$ cat config.mk
export PLATFORM = ihp-sg13g2
export DESIGN_NAME = serializer
export DESIGN_NICKNAME = d
export VERILOG_FILES = /design/src/rtl/serializer.sv
export SDC_FILE = /design/constraint.sdc
export NUM_CORES = 1
export LEC_CHECK = 0
export BUFFER_PORTS_ARGS = -buffer_cell sg13g2_buf_2
export CAP_MARGIN = 20
export CORE_ASPECT_RATIO = 0.8
export CORE_MARGIN = 22
export CORE_UTILIZATION = 40
export DETAILED_ROUTE_END_ITERATION = 8
export PLACE_DENSITY = 0.58
export SLEW_MARGIN = 20
export SYNTH_ARGS = -nofsm -noshare
export SYNTH_HDL_FRONTEND = slang
export SYNTH_SLANG_ARGS = --single-unit
$ cat constraint.sdc
create_clock -name clk_i -period 2.3 [get_ports clk_i]
set_input_delay 0 -clock clk_i [delete_from_list [all_inputs] [get_ports clk_i]]
set_output_delay 0 -clock clk_i [all_outputs]
set_load 0.02 [all_outputs]
$ cat src/rtl/serializer.sv
// Parallel-to-serial converter, MSB first, feeding the deserializer stage.
// Sends the top len bits of a latched word; len of 1 or 2 is dropped.
module serializer #(
    parameter int WIDTH = 16,
    parameter int MOD_W = $clog2(WIDTH)
) (
    input  logic             clk_i,
    input  logic             srst_i,
    input  logic [WIDTH-1:0] data_i,
    input  logic [MOD_W-1:0] data_mod_i,
    input  logic             data_val_i,
    output logic             ser_data_o,
    output logic             ser_data_val_o,
    output logic             busy_o
);

    localparam logic [0:0] IDLE = 1'b0;
    localparam logic [0:0] SEND = 1'b1;

    localparam logic [MOD_W:0] FULL_LEN = (MOD_W+1)'(WIDTH);
    localparam logic [MOD_W:0] MIN_LEN  = (MOD_W+1)'(3);
    localparam logic [MOD_W:0] ONE      = (MOD_W+1)'(1);

    logic [0:0]       state_q;
    logic [0:0]       state_d;
    logic [WIDTH-1:0] shift_q;
    logic [WIDTH-1:0] shift_d;
    logic [MOD_W:0]   cnt_q;
    logic [MOD_W:0]   cnt_d;
    logic             bit_q;
    logic             bit_d;
    logic             val_q;
    logic             val_d;
    logic             busy_q;

    logic [MOD_W:0]   len;
    logic             accept;
    logic             last_bit;

    // Effective length: a zero mod selects the whole word.
    always_comb begin
        len = {1'b0, data_mod_i};
        if (data_mod_i == '0) begin
            len = FULL_LEN;
        end
    end

    // Accept only in IDLE and only words long enough to be sent.
    always_comb begin
        accept   = (state_q == IDLE) && data_val_i && (len >= MIN_LEN);
        last_bit = (cnt_q == ONE);
    end

    // Next-state logic; cnt_q holds bits still to show, current included.
    always_comb begin
        state_d = state_q;
        shift_d = shift_q;
        cnt_d   = cnt_q;
        bit_d   = bit_q;
        val_d   = val_q;
        unique case (state_q)
            IDLE: begin
                bit_d = 1'b0;
                val_d = 1'b0;
                if (accept) begin
                    state_d = SEND;
                    shift_d = data_i;
                    cnt_d   = len;
                    bit_d   = data_i[WIDTH-1];
                    val_d   = 1'b1;
                end
            end
            SEND: begin
                if (last_bit) begin
                    state_d = IDLE;
                    shift_d = '0;
                    cnt_d   = '0;
                    bit_d   = 1'b0;
                    val_d   = 1'b0;
                end else begin
                    shift_d = shift_q << 1;
                    cnt_d   = cnt_q - ONE;
                    bit_d   = shift_q[WIDTH-2];
                    val_d   = 1'b1;
                end
            end
            default: begin
                state_d = IDLE;
                shift_d = '0;
                cnt_d   = '0;
                bit_d   = 1'b0;
                val_d   = 1'b0;
            end
        endcase
    end

    // State and registered outputs; reset aborts any word in flight.
    always_ff @(posedge clk_i) begin
        if (!srst_i) begin
            state_q <= IDLE;
            shift_q <= '0;
            cnt_q   <= '0;
            bit_q   <= 1'b0;
            val_q   <= 1'b0;
            busy_q  <= 1'b0;
        end else begin
            state_q <= state_d;
            shift_q <= shift_d;
            cnt_q   <= cnt_d;
            bit_q   <= bit_d;
            val_q   <= val_d;
            busy_q  <= val_d;
        end
    end

    assign ser_data_o     = bit_q;
    assign ser_data_val_o = val_q;
    assign busy_o         = busy_q;

endmodule

=== Word-level counts from Yosys, hierarchy flattened ===
Index checks and enable logic that the tools add are counted.

* Add/subtract/negate cells: 1
* Magnitude comparators: 1
* Eq/ne operators: 2
* Mux-type cells: 13
* Bitwise gates (word level): 1
* Reductions and logical operators: 3

{| class="wikitable"
|+ Operators with widths
! kind !! count
|-
| $mux W15 || 2
|-
| $pmux W15 S2 || 1
|-
| $mux W5 || 3
|-
| $pmux W5 S2 || 1
|-
| $eq A5 B1 Y1 const B || 1
|-
| $ge A5 B2 Y1 const B || 1
|-
| $sub A5 B1 Y5 const B || 1
|-
| $logic_not A4 Y1 || 1
|-
| $mux W1 || 4
|-
| $pmux W1 S2 || 2
|-
| $logic_and A1 B1 Y1 || 2
|-
| $ne A2 B2 Y1 const B || 1
|-
| $not A1 Y1 || 1
|}

* Flip-flop bits (word level): 22
* Bits of input ports: 23
* Output and inout bits: 3
* Word-level logic and storage cells: 25

=== Longest topological paths before layout ===
Gate-level depths: netlist (run 1).

* Depth in word-level cells: 6
* Depth in mapped cells: 6
* Gate-level depth less buffers: 4

=== Least setup slack after synthesis (run 1) ===
OpenSTA, ideal clock, no wires.

* Path kind: register to register
* From: register, netlist name busy_o
* To: register shift_q[13]
* Setup time: 0.139 ns
* Arrival time: 0.869 ns
* Required time: 2.161 ns
* Slack: 1.292 ns
* Stages on the path, launching flop included: 6
* Buffers on the path: 1
* Clock period less this slack: 1.008 ns
* Cells stage by stage: dfrbpq_1 -> inv_2 -> a21oi_2 -> buf_1 -> a22oi_1 -> a221oi_1

{| class="wikitable"
|+ RTL lines
! what !! RTL line !! RTL
|-
| end signal: assignment || 108 || <nowiki>shift_q <= shift_d;</nowiki>
|-
| end: declaration || 26 || <nowiki>logic [WIDTH-1:0] shift_q;</nowiki>
|}

==> flow_summary_export.csv, run 1 <==
group,metric,value,unit
min_path,worstHoldStart,"data_mod_i[1]",
timing,finalWorstSetupSlack,1.11,ns
worst_setup_path,r2r-start,"busy_o$_SDFF_PN0_",
yosys,synth_seq_cells,22,
placement,place_area,2450,sq um
drt,drc,0,
power,vdd_drop_max,2.00,mV
final_layout,final_cell_area,2590,sq um
grt,gr-total-overflow,0,
final_layout,final_nets,204,
timing,slew_viol_final,0,
timing,fmax,844,MHz
yosys,syn_area,2080,sq um
clock_tree,root_buffer,"buf_4",
final_layout,layout-drive-gt1-share,18.2,%
clock_tree,cts.sinks,22,
outcome,status,"finished, final reports clean",
clock_tree,cts_resized,0,
grt,grt_pass1_vias,1116,
clock_tree,holdBufCountCts,3,
yosys,yosys-top-cells-count,"22 x dfrbpq_1, 18 x nor2_1, 17 x a22oi_1",
final_layout,fillers,294,
timing,relSlewSlack,93.1,%
worst_setup_path,crit_start,"busy_o$_SDFF_PN0_",
clock_tree,cts_buffers,5,
floorplanning,ios,26,
placement,place_hpwl,3250,um
timing,drv_fanout,0,
floorplanning,dieArea,13500,sq um
min_path,min_path_type,"in -> reg",
power,power.density,341,nW/um^2
worst_setup_path,crit_top_cell,"buf_1",
floorplanning,row_count,16,
yosys,synthTopCellsByArea,"dfrbpq_1 52%, a221oi_1 9.8%, a22oi_1 8.9%, nor2_1 6.3%, buf_1 2.8%",
timing,setup_viol,0,
drt,ant_nets,0,
placement,io_buffers,25,
clock_tree,clk_pin_slew_worst_paths,0.04,ns
placement,gp_congestion,0.492,
worst_setup_path,crit_type,"reg -> reg",
flow_run,cap_violations,0,
final_layout,area_growth,24.6,%
drt,wl_per_cell,22.9,um
worst_setup_path,cp-end-kind,"register",
floorplanning,core-area,4850,sq um
timing,rsz0062_at_grt,"false",
grt,track_usage,4.59,%
worst_setup_path,worst-path-max-fanout,8,
drt,drt_first_pass_iters,4,
floorplanning,chipHeight,108,um
worst_setup_path,worstPathRequired,2.34,ns
yosys,synth.top_cell.area_share,51.9,%
worst_setup_path,startpoint_type,"register",
floorplanning,nWellTaps,0,
worst_setup_path,slowest_delay,0.21,ns
yosys,synthCells,122,
yosys,yosysUniqueCellTypes,24,
grt,antenna_found_initial,0,
timing,period_share,51.5,%
yosys,synth_warnings,1,
floorplanning,initial_core_util,42.8,%
yosys,avgSynthCellArea,17.0,sq um
worst_setup_path,reg2reg_slack,1.11,ns
timing,setup_tns,0,ns
worst_setup_path,arrival,1.23,ns
timing,clock_skew,0.00463,ns
worst_setup_path,worstPathCellList,"inv_2 -> buf_1 -> a21oi_2 -> buf_1 -> a22oi_1 -> a221oi_1",
power,p_leak,150,nW
clock_tree,cts_tree,"built",
yosys,ys_seq_area_share,51.9,%
clock_tree,cts_max_path_buffers,2,
grt,grt_max_degree,9,
yosys,synth_top_area_cell,"dfrbpq_1",
final_layout,n_antenna_cell,0,
drt,vias,1051,
timing,worst_pin_slew,0.173,ns
timing,hold_viol_final,0,
yosys,yosysMostFrequentCell,"dfrbpq_1",
floorplanning,die_x,125,um
timing,min_period,1.19,ns
drt,vias_per_cell,5.81,
yosys,ys.flop_type,"dfrbpq_1",
grt,grt_pass1_wl,6830,um
drt,postRouteWirelength,4150,um
clock_tree,cts_setup_buffers,0,
clock_tree,cts_htree_levels,2,
placement,pre_cts_ws,1.12,ns
drt,drt_iter0_drc,65,
worst_setup_path,crit_slowest_cell,"dfrbpq_1",
clock_tree,clk_latency,0.20,ns
[power breakdown]
part | internal, mW | switching, mW
clock | 0.0827 | 0.0845
combinational | 0.0575 | 0.0735
sequential | 0.566 | 0.0170
total | 0.706 | 0.175
[stage by stage]
stage | total power, mW | hold slack (ns) | std cells | utilization, %
floorplan | 0.676 | 0.0846 | 143 | -
global placement | 0.714 | 0.175 | 171 | 50.6
detailed placement | 0.716 | 0.172 | 171 | 50.6
CTS | 0.887 | 0.00151 | 181 | 53.3
global route | 0.922 | 0.00542 | 181 | 53.3
finish | 0.881 | 0.00352 | 181 | 53.3
[placed cells by master (no fill, tap or decap), types with 2 or more instances in the layout]
cell / instances
a21oi_1: 6
tiehi: 22
buf_1: 13
dfrbpq_1: 22
buf_4: 5
nand3_1: 2
a221oi_1: 14
xor2_1: 2
o21ai_1: 3
nor2_1: 18
nor4_1: 3
buf_2: 25
dlygate4sd3_1: 3
inv_1: 6
nand2_1: 2
nor2b_1: 6
nor3_1: 4
nand2b_1: 2
a22oi_1: 17
[flip-flops by register name (all words and copies together), names as in the netlist]
name,count
ser_data_o,1
shift_q,15
busy_o,1
cnt_q,5
[layout make-up]
class,instances,area (sq um),area share (%)
tie cells,22,160,6.18
repair buffers,41,370,14.3
multi-input cells,84,865,33.5
flip-flops and latches,22,1080,41.7
inverters,5,29.0,1.12
clock inverters,2,10.9,0.421
clock buffers,5,72.6,2.81
[layer usage]
layer	vias to the layer above	GRT usage, %	wire length (um)
Metal1	566	-	-
Metal2	476	11.8	2280
Metal3	9	7.12	1860
Metal4	0	0	11
Metal5	-	0	0
[kinds of logic (layout without fill, tap and decap cells)]
group	after synthesis	in the layout	share of synthesized area, %
compound gates	42	42	23.9
simple gates	39	39	15.7
flops	22	22	51.9
buf+inv	15	53	6.03
xor+xnor	3	3	2.10
other cells	1	22	0.350
[final timing paths]
check                            end  cells after the start
min            cnt_q[1]$_SDFFE_PN0P_                      3
max reg2reg  shift_q[4]$_SDFFE_PN0P_                      6
max          shift_q[4]$_SDFFE_PN0P_                      6
min reg2reg  shift_q[0]$_SDFFE_PN0P_                      2
[worst max-delay path, delay by kind of cell (launching register included)]
family          cells  cell delay (ns)
compound gates      3             0.40
buf+inv             3             0.41
flops               1             0.21
(Power assumes the default switching activity.)
==> run 2, diff against run 1 <==
==> constraint.sdc (replaced) <==
create_clock -name clk_i -period 1.1 [get_ports clk_i]
set_input_delay 0 -clock clk_i [delete_from_list [all_inputs] [get_ports clk_i]]
set_output_delay 0 -clock clk_i [all_outputs]
set_load 0.02 [all_outputs]
==> flow_summary_export.csv, run 2 (synthesis gave the netlist of run 1 again) <==
group,metric,value,unit
drt,route.metal4.wl,35,um
floorplanning,ios,26,
timing,period_share,90.9,%
drt,drc,0,
drt,vias,1054,
clock_tree,clk_pin_slew_worst_paths,0.05,ns
power,vdd_drop_max,6.63,mV
timing,slew_viol_final,0,
power,p_leak,147,nW
grt,track_usage,4.68,%
clock_tree,root_buffer,"buf_4",
drt,drt_iter0_drc,70,
timing,rsz0062_at_grt,"false",
timing,worst_pin_slew,0.181,ns
clock_tree,clk_latency,0.19,ns
grt,grt_pass1_vias,1182,
final_layout,layout_common_cells,"27 x buf_2, 22 x dfrbpq_1, 22 x tiehi",
final_layout,n_antenna_cell,0,
worst_setup_path,arrival,1.05,ns
flow_run,cap_violations,0,
timing,min_period,1.00,ns
final_layout,final_common_cell,"buf_2",
min_path,min_path_type,"in -> reg",
clock_tree,cts.sinks,22,
clock_tree,cts_buffers,5,
floorplanning,chipHeight,108,um
timing,setup_tns,0,ns
timing,clock_skew,0.00382,ns
worst_setup_path,startpoint_type,"register",
final_layout,multi_input_area,865,sq um
worst_setup_path,worstPathRequired,1.15,ns
clock_tree,cts_max_path_buffers,2,
timing,fmax,1000,MHz
worst_setup_path,crit_type,"reg -> reg",
final_layout,largest_reg_flops,15,
floorplanning,core-area,4850,sq um
final_layout,regMostFlops,"shift_q",
power,power.density,711,nW/um^2
drt,wl_metal2,2270,um
timing,relSlewSlack,92.8,%
drt,vias_per_cell,5.76,
floorplanning,initial_core_util,42.8,%
floorplanning,row_count,16,
final_layout,seqCellArea,1080,sq um
drt,routed-wl-metal3,1900,um
worst_setup_path,cp-end-kind,"register",
grt,grt_max_degree,9,
floorplanning,nWellTaps,0,
placement,place_hpwl,3300,um
power,p_total,1.86,mW
final_layout,area_growth,25.8,%
grt,antenna_found_initial,0,
drt,wl_per_cell,23.0,um
grt,grt_pass1_wl,7030,um
timing,timing.hold.ws,0.0103,ns
final_layout,layout-drive-gt1-share,19.7,%
timing,drv_fanout,0,
clock_tree,cts_tree,"built",
placement,io_buffers,25,
final_layout,final_nets,206,
grt,gr-total-overflow,0,
outcome,status,"finished, final reports clean",
final_layout,fillers,293,
clock_tree,cts_setup_buffers,0,
worst_setup_path,worst-path-max-fanout,8,
timing,setup_viol,0,
drt,postRouteWirelength,4200,um
clock_tree,cts_htree_levels,2,
placement,gp_congestion,0.493,
floorplanning,dieArea,13500,sq um
drt,drt_first_pass_iters,4,
drt,ant_nets,0,
floorplanning,die_x,125,um
timing,hold_viol_final,0,
final_layout,reg.largest.list,"shift_q: 15 flops, cnt_q: 5 flops",
## run 2: cell types whose count changed in the layout (fill, tap and decap cells not counted)
cell / change
buf_1: -1
buf_2: +2
buf_4: +1
## run 2: critical path: stages (launching register included)
cell	delay, ns
dfrbpq_1	0.20
inv_2	0.09
buf_1	0.17
nand2_2	0.07
buf_1	0.15
a221oi_1	0.17
## run 2: timing repair
item | in CTS | in global routing
gates resized for setup | 0 | 0
hold buffers | 3 | 0
hold endpoints to repair | 4 | 0
## run 2: stage by stage
stage	utilization [%]	cell area [sq um]	std cells	setup WS, ns
finish	53.9	2610	183	0.0996
global route	53.9	2610	183	0.00534
CTS	53.9	2610	183	0.0917
detailed placement	51.1	2480	173	0.107
global placement	51.1	2480	173	0.137
floorplan	-	2230	143	0.0919
## run 2: final cells by class
cell class	count	area share, %
Timing Repair Buffer	43	15.1
Sequential cell	22	41.3
Tie cell	22	6.12
Multi-Input combinational cell	84	33.1
Clock buffer	5	2.78
Inverter	5	1.11
Clock inverter	2	0.417
## run 2: path summary, 6_finish.rpt
path                           start                      end  slack [ns]  cells past startpoint
max reg2reg        busy_o$_SDFF_PN0_  shift_q[7]$_SDFFE_PN0P_         0.1                      5
max                busy_o$_SDFF_PN0_  shift_q[7]$_SDFFE_PN0P_         0.1                      5
min reg2reg  shift_q[0]$_SDFFE_PN0P_  shift_q[0]$_SDFFE_PN0P_        0.30                      2
min                    data_mod_i[1]    cnt_q[1]$_SDFFE_PN0P_        0.01                      3
## run 2: report_power, final
group,internal (mW),switching [mW],total (mW)
clock,0.173,0.178,0.351
combinational,0.127,0.161,0.288
sequential,1.18,0.0327,1.22
## run 2: routing by layer
layer / track usage (%) / part of all wire, %
Metal5: 0 / 0
Metal2: 11.7 / 54
Metal4: 0 / 0.83
Metal3: 7.51 / 45
